[src/rtl/fifo_write_arbiter.sv]
// fifo_write_arbiter: round-robin sharing of the single fifo_top write port
// among NREQ requesters in the write clock domain. A grant lasts for up to
// MAX_BURST accepted words, until the requester flags its last word, or until
// it withdraws its request. winc/wdata are driven combinationally from the
// granted requester so that wfull back-pressure acts in the same cycle.
module fifo_write_arbiter #(
  parameter int NREQ      = 4,
  parameter int DW        = 32,
  parameter int MAX_BURST = 4
) (
  input  logic               wclk,
  input  logic               wrst_n,
  input  logic [NREQ-1:0]    req,
  input  logic [NREQ*DW-1:0] req_data,
  input  logic [NREQ-1:0]    req_last,
  output logic [NREQ-1:0]    ack,
  output logic               winc,
  output logic [DW-1:0]      wdata,
  input  logic               wfull,
  output logic [2:0]         grant_id,
  output logic               busy
);

  // Index width for requesters and beat counter width (holds MAX_BURST-1).
  localparam int GW = (NREQ > 1) ? $clog2(NREQ) : 1;
  localparam int BW = (MAX_BURST > 1) ? $clog2(MAX_BURST) : 1;
  localparam logic [BW-1:0] BEAT_LAST = BW'(MAX_BURST - 1);
  localparam logic [GW-1:0] REQ_LAST_IDX = GW'(NREQ - 1);

  typedef enum logic {
    IDLE  = 1'b0,
    GRANT = 1'b1
  } state_t;

  state_t          state_q, state_d;
  logic [GW-1:0]   rr_ptr_q, rr_ptr_d;
  logic [GW-1:0]   gnt_q, gnt_d;
  logic [BW-1:0]   beat_cnt_q, beat_cnt_d;

  logic [DW-1:0]   data_arr [NREQ];
  logic            gnt_req;
  logic            gnt_last;
  logic            accept;
  logic [GW-1:0]   gnt_next_ptr;
  logic [GW-1:0]   pick;

  // First requesting index found when searching upward from ptr, modulo NREQ.
  function automatic logic [GW-1:0] rr_pick(input logic [NREQ-1:0] r,
                                            input logic [GW-1:0]   ptr);
    logic [GW-1:0] sel;
    logic [GW-1:0] cand;
    logic          found;
    int            sum;
    sel   = ptr;
    found = 1'b0;
    for (int i = 0; i < NREQ; i++) begin
      sum = int'(ptr) + i;
      if (sum >= NREQ) begin
        sum = sum - NREQ;
      end
      cand = GW'(sum);
      if (!found && r[cand]) begin
        sel   = cand;
        found = 1'b1;
      end
    end
    return sel;
  endfunction

  // Split the flat requester data bus into per-requester words.
  always_comb begin
    for (int k = 0; k < NREQ; k++) begin
      data_arr[k] = req_data[k*DW +: DW];
    end
  end

  // Granted requester view and the round-robin pointer that follows it.
  always_comb begin
    gnt_req      = req[gnt_q];
    gnt_last     = req_last[gnt_q];
    gnt_next_ptr = (gnt_q == REQ_LAST_IDX) ? '0 : gnt_q + GW'(1);
    pick         = rr_pick(req, rr_ptr_q);
  end

  // Write-port outputs: a word passes only while granted and the FIFO has room.
  always_comb begin
    accept   = (state_q == GRANT) && gnt_req && !wfull;
    winc     = accept;
    ack      = '0;
    wdata    = '0;
    if (accept) begin
      ack[gnt_q] = 1'b1;
      wdata      = data_arr[gnt_q];
    end
    busy     = (state_q == GRANT);
    grant_id = 3'(gnt_q);
  end

  // Next-state logic: arbitrate in IDLE, count beats and detect burst end in GRANT.
  always_comb begin
    state_d    = state_q;
    rr_ptr_d   = rr_ptr_q;
    gnt_d      = gnt_q;
    beat_cnt_d = beat_cnt_q;
    unique case (state_q)
      IDLE: begin
        if (|req) begin
          gnt_d      = pick;
          beat_cnt_d = '0;
          state_d    = GRANT;
        end
      end
      GRANT: begin
        if (!gnt_req) begin
          // Requester withdrew: release the port without a write.
          state_d    = IDLE;
          rr_ptr_d   = gnt_next_ptr;
          beat_cnt_d = '0;
        end else if (accept) begin
          if (gnt_last || (beat_cnt_q == BEAT_LAST)) begin
            state_d    = IDLE;
            rr_ptr_d   = gnt_next_ptr;
            beat_cnt_d = '0;
          end else begin
            beat_cnt_d = beat_cnt_q + BW'(1);
          end
        end
        // Otherwise wfull is stalling the burst: hold everything.
      end
      default: begin
        state_d = IDLE;
      end
    endcase
  end

  // State register with asynchronous reset so winc/ack drop as soon as reset asserts.
  always_ff @(posedge wclk or negedge wrst_n) begin
    if (!wrst_n) begin
      state_q    <= IDLE;
      rr_ptr_q   <= '0;
      gnt_q      <= '0;
      beat_cnt_q <= '0;
    end else begin
      state_q    <= state_d;
      rr_ptr_q   <= rr_ptr_d;
      gnt_q      <= gnt_d;
      beat_cnt_q <= beat_cnt_d;
    end
  end

endmodule

[config.mk]
export PLATFORM = asap7
export DESIGN_NAME = fifo_write_arbiter
export DESIGN_NICKNAME = d
export VERILOG_FILES = /design/src/rtl/fifo_write_arbiter.sv
export SDC_FILE = /design/constraint.sdc
export NUM_CORES = 1
export LEC_CHECK = 0
export ABC_AREA = 0
export BUFFER_PORTS_ARGS = -buffer_cell BUFx2_ASAP7_75t_R
export CAP_MARGIN = 25
export CORE_MARGIN = 1
export CORE_UTILIZATION = 35
export CORNER = TC
export DETAILED_ROUTE_END_ITERATION = 6
export HOLD_SLACK_MARGIN = 15.0
export PLACE_DENSITY = 0.77
export SLEW_MARGIN = 20
export SYNTH_ARGS = -nofsm -noshare
export SYNTH_HDL_FRONTEND = slang
export SYNTH_SLANG_ARGS = --single-unit
[constraint.sdc]
# times in ps, capacitances in fF
create_clock -name wclk -period 695 [get_ports wclk]
set_clock_uncertainty 15 [all_clocks]
set_input_delay 34.75 -clock wclk [delete_from_list [all_inputs] [get_ports wclk]]
set_output_delay 34.75 -clock wclk [all_outputs]
set_load 10 [all_outputs]
---- Word level (Yosys, flattened, before mapping) ----
Cells that the tools add are included.
operators by class
  multiplexer cells ....................... 44
  multiply operators ...................... 0
  reductions and logical operators ........ 15
  equality and inequality tests ........... 6
  div/mod/pow operators ................... 0
  add/sub/neg operators ................... 9
  shift-type cells ........................ 0
  $lt $le $gt $ge ......................... 11
  bitwise logic cells ..................... 2
operator list
  kind                                                                    number
  32-bit 2-to-1 mux                                                       3
  32-bit binary-select mux with 2-bit select                              1
  2-bit 2-to-1 mux                                                        16
  2-bit by 3-bit < comparator with 1-bit output (second input constant)   5
  1-bit 2-to-1 mux                                                        14
  1-bit binary-select mux with 2-bit select                               6
  3-bit >= comparator (second input constant)                             4
  2-bit by 1-bit subtractor with 2-bit output (second input constant)     4
  2-bit by 2-bit adder with 3-bit output (second input constant)          2
  1-bit logical AND                                                       6
  2-bit by 1-bit adder with 2-bit output (second input constant)          2
  2-bit equality test (second input constant)                             2
  1-bit zero test                                                         4
  4-bit 2-to-1 mux                                                        1
  2-bit inequality test (second input constant)                           2
  2-bit case mux with 2 select lines                                      1
  2-bit AND reduction                                                     2
  4-bit OR reduction                                                      1
  2-bit by 1-bit adder with 3-bit output (second input constant)          1
  2-bit by 3-bit >= comparator with 1-bit output (second input constant)  1
  3-bit inequality test (second input constant)                           1
  2-bit NOT with 3-bit output                                             1
  3-bit AND reduction                                                     1
  1-bit demux with 2-bit select                                           1
  other kinds (5)                                                         5
storage, ports and cells
  output and inout bits ................... 41
  memory bits (read-only) ................. 0
  flip-flop bits (word level) ............. 7
  memories ................................ 0
  input bits .............................. 139
  latch bits .............................. 0
  RAM bits ................................ 0
  logic and storage cells ................. 91

---- Logic depth before layout (Yosys ltp) ----
Gate-level depths: netlist of run 1.
  word-level depth ........................ 14
  mapped depth ............................ 7
  gate-level depth less buffers ........... 5

---- Worst setup path after synthesis of run 1 ----
No wires, ideal clock.
  path type ............................... reg-to-output
  start ................................... reg gnt_q[0]
  end ..................................... out ack[0]
  cell stages (with the launch flop) ...... 7
  buffers on the path ..................... 2
  data required time ...................... 645.2 ps
  path slack .............................. 377.7 ps
  arrival ................................. 267.5 ps
  cells stage by stage .................... DFFASRHQNx1 -> BUFx6f -> OA211x2 -> NOR2x1 -> AND2x4 -> BUFx12f -> AND3x1
between the ends
  longest elaborated chain between the ends .. 5
  elaborated cells between the ends (all ways) .. 10
  classes of those cells .................. 2 x order compare; 5 x mux; 3 x reduce/logical
RTL lines
  element                                    RTL line  source
  start: declaration                         37        logic [GW-1:0] gnt_q, gnt_d;
  start signal: assignment                   146       gnt_q <= gnt_d;
  1-bit binary-select mux with 2-bit select  79        gnt_req = req[gnt_q];
  1-bit 2-to-1 mux (implied by the code)     79
  1-bit logical AND (2 in series)            87        accept = (state_q == GRANT) && gnt_req && !wfull;
  named net winc                             17        output logic winc,
  4-bit 2-to-1 mux                           91        if (accept) begin
  end: declaration                           16        output logic [NREQ-1:0] ack,
The timed path passes the listed nets, and every way through them passes these cells. The select of a mux whose other input is x is not followed.

---- Final worst setup path of run 1 ----
  start ................................... reg gnt_q[1]
  end ..................................... out wdata[14]
between the ends
  longest elaborated chain between the ends .. 5
  elaborated cells between the ends (all ways) .. 9
  classes of those cells .................. 6 x mux; 1 x bitwise; 2 x reduce/logical
RTL lines
  element                                                                                                         RTL line  source
  2-bit NOT with 3-bit output (implied by the code) or 1-bit binary-select mux with 2-bit select (tied branches)  93, 79
  32-bit binary-select mux with 2-bit select or 1-bit 2-to-1 mux (tied branches)                                  93, 79
  32-bit 2-to-1 mux (implied by the code) or 1-bit logical AND (tied branches) (2 in series)                      93, 87
  32-bit 2-to-1 mux *                                                                                             91
  end: declaration                                                                                                18        output logic [DW-1:0] wdata,
Every way passes the cells marked *; elsewhere a longest branch is shown, timed or not. The select of a mux whose other input is x is not followed.

==> impl_metrics.yaml, run 1 <==
power:
  swShare_pct: 53.30
  seqPwrFrac_pct: 7.1
  switching_power_mw: 0.2021
  clkPwrFrac_pct: 2.7
  p_leak_nw: 38.96
  power_mw: 0.3791
  power_density_nw_per_um2: 8749
  pwr-share-comb_pct: 90.2
  power.internal_mw: 0.1770
  worst_ir_drop_vdd_mv: 2.826
run:
  max_cap_violations: 0
routing:
  antenna_left: 0
  m3WireLength_um: 422
  route.m4.wl_um: 132
  wl_per_cell_um: 1.780
  drtIter0Drc: 64
  top_layer: "M5"
  routed_wl_um: 949
  drtPass1Iterations: 3
  remaining_drc_errors: 0
  routedLengthm2_um: 296
  via_per_inst: 6.430
  num_vias: 3427
floorplanning:
  core_sq_um: 84.77
  num_rows: 34
  start_util_pct: 35.69
  die_h_um: 11.30
  die_w_um: 11.30
  io_pins: 180
  die_area_sq_um: 127.6
logic_synthesis:
  synth_area_sq_um: 30.25
  synthSimpleGateAreaFrac_pct: 38.31
  seq_area_frac_synth_pct: 8.771
  synth_comb_area_leader: "compound AO/OA/AOI/OAI gates"
  yosys.area.top_type: "AO21x1"
  ys_ff_latch: 7
  synth_xor_area_share_pct: 0.5301
  netlist-cell-type-count: 28
  synthCells: 303
  synth-compound-area-share_pct: 40.96
  synth.top_cell.area_share_pct: 21.11
  yosys_warnings: 1
  avgSynthCellArea_sq_um: 0.09984
  ys_top_cells_by_area: "AO21x1 21%, AND2x2 19%, OA211x2 14%, OR2x2 9.3%, DFFASRHQNx1 8.8%"
  yosys.area_share.adder_pct: 0
clocking:
  holdBufCountCts: 3
  ctsHtreeMaxLevel: 1
  cts_made_buffers: 3
  cts_tree: "done"
  clock_latency_ps: 38
  cts.sinks: 7
  cts_root_buf: "BUFx2"
  cts_setup_buffers: 0
  cts_max_path_buffers: 2
  clk_transition_reported_paths_ps: 15
  ctsResizeCount: 0
placed_design:
  io_buffers: 178
  gp_congestion: 0.5330
  dp_cells: 526
  dp_hpwl_um: 765.9
worst_setup_path:
  cpMostUsedCell: "OA211x2"
  crit_type: "flip-flop to output port"
  rrSetupSlack_ps: 256
  cp-endpoint: "wdata[14]"
  reg2reg_from: "gnt_q[1]"
  crit_path_end_kind: "output port"
  critPathRequiredTime_ps: 645
  start_kind: "flip-flop"
  reg2reg_depth: 6
  path_cells: "BUFx3, INVx1, OA211x2, NOR2x1, AND2x4, OA211x2, BUFx2"
  cp.depth: 7
  path_buf_inv: 3
  worst_path_largest_cell_delay_ps: 112
  crit_fanout: 40
  worstPathArrival_ps: 500
  cpMaxStageDelayCell: "INVx1"
  rr_endpoint: "beat_cnt_q[1]"
  startpoint: "gnt_q[1]"
  cpLargestDelayFamily: "buffers and inverters"
final_layout:
  drive_gt1_share_pct: 71.61
  seqCellArea_sq_um: 2.654
  nFillCells: 519
  multi_input_area_sq_um: 24.14
  antenna-diode-count: 0
  finalNetCount: 605
  area_growth_pct: 43.23
  fin_util_pct: 51.12
  layoutNonFillerInstCount: 533
global_routing:
  grt_max_degree: 76
  grt.total_usage_pct: 8.557
  overflow: 0
  first_global_vias: 3390
  grt_first_pass_wirelength_um: 1442
worst_hold_path:
  min_path_type: "input pin to asynchronous set/reset pin"
timing:
  fin_crit_ps: 549.3
  rsz0062_at_grt: "no"
  hold_viol_final: 0
  fmax_mhz: 1821
  max_slew_margin_pct: 17.75
  setup_violations: 0
  tightest_slew_ps: 263.2
  fin_crit_sh_pct: 79.03
  slew_viol_final: 0
  fin_setup_tns_ps: 0
run_status:
  run_status: "finished, final reports clean"
==> power groups by stage <==
stage	Clock (mW)	Sequential, mW	Combinational (mW)
6_report	0.0101	0.0269	0.342
5_1_grt	0.0106	0.0273	0.356
4_1_cts	0.0102	0.0268	0.343
3_5_place_dp	0	0.0270	0.342
3_3_place_gp	0	0.0268	0.339
2_1_floorplan	0	0.0241	0.312
==> worst min-delay path by stage <==
stage,endpoint,slack [ps],cells past startpoint
5_1_grt,gnt_q[0],23,4
6_report,gnt_q[0],23,4
4_1_cts,gnt_q[0],23,4
2_1_floorplan,beat_cnt_q[0],-1,0
3_3_place_gp,busy,19,1
3_5_place_dp,busy,19,1
==> registers in the layout, indices dropped and copies added, names as in the netlist <==
name / flops
beat_cnt_q: 2
gnt_q: 2
busy: 1
rr_ptr_q: 2
==> per-stage QoR <==
stage | setup slack (ps) | cell area, sq um | hold slack [ps]
final | 145.7 | 43.33 | 22.94
after global routing | 123.5 | 43.33 | 23.12
after CTS | 148.8 | 43.33 | 23.10
after detailed placement | 192.4 | 42.82 | 18.79
after global placement | 204.5 | 42.82 | 18.91
after floorplan | 377.7 | 30.52 | -1.413
==> per-layer routing <==
| layer | track usage [%] | vias up |
|---|---|---|
| M4 | 2.745 | 115 |
| M3 | 17.33 | 263 |
| M2 | 17.22 | 1678 |
| M7 | 0 | - |
| M1 | - | 1371 |
| M5 | 4.524 | 0 |
| M6 | 0 | 0 |
==> kinds of logic after synthesis <==
logic type / count (synthesis)
XOR/XNOR: 1
other: 2
flip-flops: 7
AO/OA/AOI/OAI: 122
buffers and inverters: 43
AND/OR/NAND/NOR: 128
==> placed cells by master (no fill, tap or decap), types with 3 or more instances in the layout <==
master and instances:
OA211x2 36, BUFx2 185, AND3x1 4, AO21x1 73
AOI211x1 4, AND2x2 66, NAND2x1 4, OA21x2 4
NOR2x1 6, OR4x1 5, TIEHIx1 7, AOI21x1 3
DFFASRHQNx1 7, OR2x2 32, INVx1 11, AND4x1 4
==> synthesized netlist by cell type (all sizes together) <==
library cell  instances
AO32                  1
OR4                   5
INV                  12
AND4                  5
AND2                 68
OA211                36
NAND2                 5
AOI211                4
NOR2                  7
AND3                  4
BUF                  31
TIEHI                 1
DFFASRHQN             7
OR2                  32
AOI21                 3
OA21                  4
OA221                 1
AO21                 73
OR3                   2
TIELO                 1
XNOR2                 1
==> final cells by class <==
cell class / instances / area share [%]
clock buffers: 4 / 0.6729
repair buffers: 183 / 30.85
inverters: 12 / 1.245
tie cells: 8 / 0.8075
flip-flops and latches: 7 / 6.124
well taps: 68 / 4.576
multi-input cells: 251 / 55.72
==> worst register-to-register path, delay by kind of cell, from the launching register on <==
kind	cells	stage delay, ps
AO/OA/AOI/OAI	2	136
buffers and inverters	2	167
flip-flops	1	54
AND/OR/NAND/NOR	2	51
Power figures use the tool's default switching activity.
==> run 2: changes to the inputs <==
Clock period 695 ps to 550 ps, I/O delays scaled along.
==> run 2 against run 1 <==
  * First-iteration DRC count shrank 36%
  * Register-to-register slack lost 79 ps
  * Total power increased by 27%
  * Sequential share of layout area about the same
  * Non-clock buffer count grew 2
  * Combinational power up 26%
  * Routed wire length up 2.0%
  * Die area stayed put
  * Cell count up 0.38%
  * Count of clock-buffer cells in the layout unchanged
==> impl_metrics.yaml, run 2 (synthesis gave the netlist of run 1 again) <==
timing:
  setup_violations: 0
  fin_crit_sh_pct: 77.98
  holdWs_ps: 16.27
  fin_setup_tns_ps: 0
  rsz0062_at_grt: "no"
  max_slew_margin_pct: 22.56
  fin_crit_ps: 428.9
  fmax_mhz: 2332
  slew_viol_final: 0
  hold_viol_final: 0
  tightest_slew_ps: 247.8
power:
  power.internal_mw: 0.2268
  pwr-share-comb_pct: 89.2
  worst_ir_drop_vdd_mv: 2.363
  power_density_nw_per_um2: 11110
  p_leak_nw: 39.18
  swShare_pct: 53.05
  switching_power_mw: 0.2563
  seqPwrFrac_pct: 8.1
  clkPwrFrac_pct: 2.7
final_layout:
  area_growth_pct: 43.81
  multi_input_area_sq_um: 24.14
  seqCellArea_sq_um: 2.654
  antenna-diode-count: 0
  finalNetCount: 607
  drive_gt1_share_pct: 71.73
  mostFrequentLayoutCells: "185 x BUFx2, 73 x AO21x1, 66 x AND2x2"
  final_common_cell: "BUFx2"
  nFillCells: 502
  fin_util_pct: 51.32
  reg_top3: "beat_cnt_q: 2 flops, gnt_q: 2 flops, rr_ptr_q: 2 flops"
global_routing:
  grt_first_pass_wirelength_um: 1479
  grt_util_m2_pct: 18.48
  grtUsagem3_pct: 16.39
  grt_max_degree: 76
  grt.total_usage_pct: 8.801
  m4_usage_pct: 3.197
  grt_busiest_layer: "M2"
  overflow: 0
  first_global_vias: 3450
worst_hold_path:
  min_path_type: "input pin to asynchronous set/reset pin"
floorplanning:
  io_pins: 180
  die_h_um: 11.30
  start_util_pct: 35.69
  die_w_um: 11.30
  core_sq_um: 84.77
  die_area_sq_um: 127.6
  num_rows: 34
routing:
  antenna_left: 0
  num_vias: 3424
  remaining_drc_errors: 0
  routed_wl_um: 968
  drtIter0Drc: 41
  wl_per_cell_um: 1.809
  via_per_inst: 6.400
  drtPass1Iterations: 2
clocking:
  cts.sinks: 7
  ctsResizeCount: 0
  clk_transition_reported_paths_ps: 16
  cts_max_path_buffers: 2
  cts_root_buf: "BUFx2"
  cts_tree: "done"
  ctsHtreeMaxLevel: 1
  cts_made_buffers: 3
  clock_latency_ps: 38
worst_setup_path:
  crit_path_end_kind: "output port"
  worstPathArrival_ps: 386
  crit_type: "flip-flop to output port"
  start_kind: "flip-flop"
  critPathRequiredTime_ps: 507
  crit_fanout: 75
run:
  max_cap_violations: 0
placed_design:
  dp_hpwl_um: 779.4
  gp_congestion: 0.5293
  io_buffers: 178
run_status:
  run_status: "finished, final reports clean"
## run 2: final cells by class
class                   count  area share (%)
clock buffers               4          0.6702
inverters                  12           1.240
multi-input cells         251           55.50
flip-flops and latches      7           6.099
well taps                  68           4.558
tie cells                   8          0.8043
repair buffers            185           31.13
## run 2: worst max-delay path: stages, from the launching register on
cell and delay (ps):
DFFASRHQNx1 66, BUFx3 57, NAND2x1 34, OA211x2 36, NOR2x1 16, AND2x4 39
OA211x2 50, BUFx2 37
## run 2: path summary, 6_finish.rpt
path                            cells past startpoint  slack, ps           from             to
worst min-delay path                                4         16         wrst_n       gnt_q[0]
worst min register to register                      2         57  beat_cnt_q[1]  beat_cnt_q[1]
worst max-delay path                                7        121       gnt_q[0]       wdata[9]
worst max register to register                      6        177       gnt_q[0]  beat_cnt_q[1]
min in group wclk                                   3         26          wfull  beat_cnt_q[0]
max in group asynchronous                           4        488         wrst_n  beat_cnt_q[0]
## run 2: metal layers
metal  routed length [um]  part of all wire [%]  up-vias
M6                      0                     0        0
M4                    149                    15      124
M2                    296                    31     1648
M1                      -                     -     1375
M5                    118                    12        0
M7                      0                     0        -
M3                    403                    42      277
## run 2: repair_timing
| item | CTS | global route |
|---|---|---|
| setup buffers | 0 | 0 |
| endpoints found under the hold margin | 7 | 0 |
| hold buffers | 3 | 0 |
## run 2: per-stage QoR
stage	cells	area [sq um]	total power, mW	setup slack [ps]
floorplan	309	30.52	0.4248	240.0
global placement	528	43.00	0.4654	161.0
detailed placement	528	43.00	0.4701	152.0
CTS	535	43.51	0.4840	109.6
global route	535	43.51	0.5021	99.89
finish	535	43.51	0.4832	121.1
## run 2: power by group through the flow
| stage | Sequential, mW | Combinational, mW | Clock [mW] |
|---|---|---|---|
| after CTS | 0.0390 | 0.432 | 0.0133 |
| after detailed placement | 0.0394 | 0.431 | 0 |
| after floorplan | 0.0305 | 0.394 | 0 |
| after global routing | 0.0400 | 0.448 | 0.0138 |
| final | 0.0391 | 0.431 | 0.0131 |
| after global placement | 0.0390 | 0.426 | 0 |
==> run 3: changes to the inputs <==
Settings changed: ABC_AREA 0 to 1, PLACE_DENSITY 0.77 to 0.8.
Clock period 550 ps to 440 ps, I/O delays scaled along.
==> run 3 against run 2 <==
  * Setup slack lost 110 ps
  * Die area shrank 11%
  * First-iteration DRC count shrank 22%
  * Global-route usage grew 0.70 points
  * Utilization grew 4.1 points
  * Area after synthesis shrank 14%
  * Sequential share of layout area grew 0.57 points
  * Synthesized cell count shrank 29%
  * Critical path depth is the same
  * Highest routed layer unchanged
==> impl_metrics.yaml, run 3 <==
run:
  max_cap_violations: 0
power:
  seqPwrFrac_pct: 10.6
  power_density_nw_per_um2: 13400
  power_mw: 0.5336
  swShare_pct: 59.71
  worst_ir_drop_vdd_mv: 3.240
  power.internal_mw: 0.2149
  switching_power_mw: 0.3186
  pwr-share-comb_pct: 86.5
  clkPwrFrac_pct: 2.9
  p_leak_nw: 32.22
timing:
  slew_viol_final: 0
  fin_crit_ps: 425.4
  hold_viol_final: 0
  tightest_slew_ps: 109.4
  max_slew_margin_pct: 65.81
  fin_setup_tns_ps: 0
  fin_crit_sh_pct: 96.68
  setup_violations: 0
  fmax_mhz: 2351
  rsz0062_at_grt: "no"
clocking:
  cts_tree: "done"
  clk_transition_reported_paths_ps: 14
  cts_max_path_buffers: 2
  cts_made_buffers: 3
  ctsHtreeMaxLevel: 1
  cts_root_buf: "BUFx2"
  holdBufCountCts: 5
  cts_setup_buffers: 0
  clock_latency_ps: 37
  cts.sinks: 7
  ctsResizeCount: 0
global_routing:
  grt_max_degree: 39
  first_global_vias: 2928
  grt_first_pass_wirelength_um: 1385
  overflow: 0
  grt.total_usage_pct: 9.506
final_layout:
  area_growth_pct: 52.40
  finalNetCount: 530
  reg_top3: "beat_cnt_q: 2 flops, gnt_q: 2 flops, rr_ptr_q: 2 flops"
  antenna-diode-count: 0
  nFillCells: 412
  mostFrequentLayoutCells: "187 x BUFx2, 64 x AO22x1, 32 x OA21x2"
  final_common_cell: "BUFx2"
  drive_gt1_share_pct: 63.33
logic_synthesis:
  synthCells: 214
  avgSynthCellArea_sq_um: 0.1221
  ys_top_cells_by_area: "AO22x1 32%, OA21x2 13%, DFFASRHQNx1 10%, NOR2x1 4.4%, AOI21x1 4.0%"
  ys.flop_type: "DFFASRHQNx1"
  ys_ff_latch: 7
  yosysMostFrequentCell: "AO22x1"
  yosys_warnings: 1
  seq_area_frac_synth_pct: 10.16
  netlist-cell-type-count: 33
  synthTopCellsByCount: "64 x AO22x1, 32 x OA21x2, 14 x BUFx2"
  synthArstFlopShare_pct: 100.0
  synth_area_sq_um: 26.13
  synth.top_cell.area_share_pct: 32.14
  yosys.area.top_type: "AO22x1"
placed_design:
  io_buffers: 178
  gp_congestion: 0.5832
  dp_hpwl_um: 780.9
worst_setup_path:
  startpoint: "gnt_q[0]"
  start_kind: "flip-flop"
  cp-endpoint: "wdata[13]"
  crit_type: "flip-flop to output port"
  worstPathArrival_ps: 388
  critPathRequiredTime_ps: 403
  crit_fanout: 38
  reg2reg_depth: 8
  rrSetupSlack_ps: 92
  crit_path_end_kind: "output port"
  rr_endpoint: "rr_ptr_q[1]"
  reg2reg_from: "gnt_q[0]"
routing:
  drtIter0Drc: 32
  drtPass1Iterations: 2
  routed_wl_um: 927
  antenna_left: 0
  num_vias: 2901
  remaining_drc_errors: 0
  via_per_inst: 6.418
  wl_per_cell_um: 2.051
worst_hold_path:
  min_path_type: "input pin to flip-flop"
run_status:
  run_status: "finished, final reports clean"
floorplanning:
  io_pins: 180
  die_w_um: 10.64
  num_rows: 31
  start_util_pct: 36.36
  die_area_sq_um: 113.2
  die_h_um: 10.64
  core_sq_um: 71.86
[run 3: cell types whose count changed after synthesis, moves of 28 or more]
cell / delta
OA21x2: +28
AND2x2: -56
AO21x1: -71
OR2x2: -32
AO22x1: +64
OA211x2: -36
[run 3: cells by family (layout without fill, tap and decap cells)]
logic type      Yosys count  after routing  share of synthesized area (%)
compound gates          121            121                          56.25
simple gates             47             47                          19.70
buf+inv                  34            204                          11.66
flops                     7              7                          10.16
xor+xnor                  3              3                          1.897
other cells               2              8                         0.3348
[run 3: how the worst min path moves through the flow]
stage | slack [ps] | end | start | cells after the start
after floorplan | -14 | beat_cnt_q[0] | wrst_n | 0
after global placement | 5 | rr_ptr_q[0] | wrst_n | 1
after detailed placement | 5 | rr_ptr_q[0] | wrst_n | 1
after CTS | 24 | beat_cnt_q[0] | wfull | 4
after global routing | 25 | beat_cnt_q[0] | wfull | 4
final | 24 | beat_cnt_q[0] | wfull | 4
[run 3: critical path, stage by stage (launching register included)]
cell and delay [ps]:
DFFASRHQNx1 101, INVx6 16, NOR2x2 42, NAND2x2 20, NAND3x2 27, AND3x4 54, OA21x2 35, BUFx2 37
[run 3: power by group through the flow]
stage | registers [mW] | clock network [mW] | logic (mW)
floorplan | 0.0428 | 0 | 0.428
global placement | 0.0566 | 0 | 0.458
detailed placement | 0.0570 | 0 | 0.462
CTS | 0.0566 | 0.0156 | 0.464
global route | 0.0578 | 0.0165 | 0.481
finish | 0.0565 | 0.0155 | 0.462
[run 3: final cells by class]
| class | count | area (sq um) | area share, % |
|---|---|---|---|
| Timing Repair Buffer | 186 | 13.60 | 34.16 |
| Multi-Input combinational cell | 171 | 20.34 | 51.08 |
| Tap cell | 62 | 1.808 | 4.540 |
| Tie cell | 8 | 0.3499 | 0.8788 |
| Clock buffer | 4 | 0.2916 | 0.7323 |
| Inverter | 14 | 0.7727 | 1.941 |
| Sequential cell | 7 | 2.654 | 6.664 |
[run 3: per-layer routing]
layer / routed length, um / track usage (%) / vias to the layer above
M7: 0 / 0 / -
M6: 0 / 0 / 0
M5: 90 / 5.251 / 0
M4: 169 / 3.570 / 93
M3: 385 / 17.72 / 252
M2: 282 / 20.10 / 1412
M1: - / - / 1144
[run 3: through the flow]
| stage | util, % | setup WS, ps | hold WS (ps) | instance area (sq um) | instances |
|---|---|---|---|---|---|
| floorplan | - | 103.8 | -14.16 | 26.39 | 220 |
| global placement | 54.49 | 70.24 | 5.328 | 39.16 | 443 |
| detailed placement | 54.49 | 64.06 | 5.438 | 39.16 | 443 |
| CTS | 55.41 | 21.74 | 24.00 | 39.82 | 452 |
| global route | 55.41 | 4.577 | 24.63 | 39.82 | 452 |
| finish | 55.41 | 14.62 | 23.77 | 39.82 | 452 |
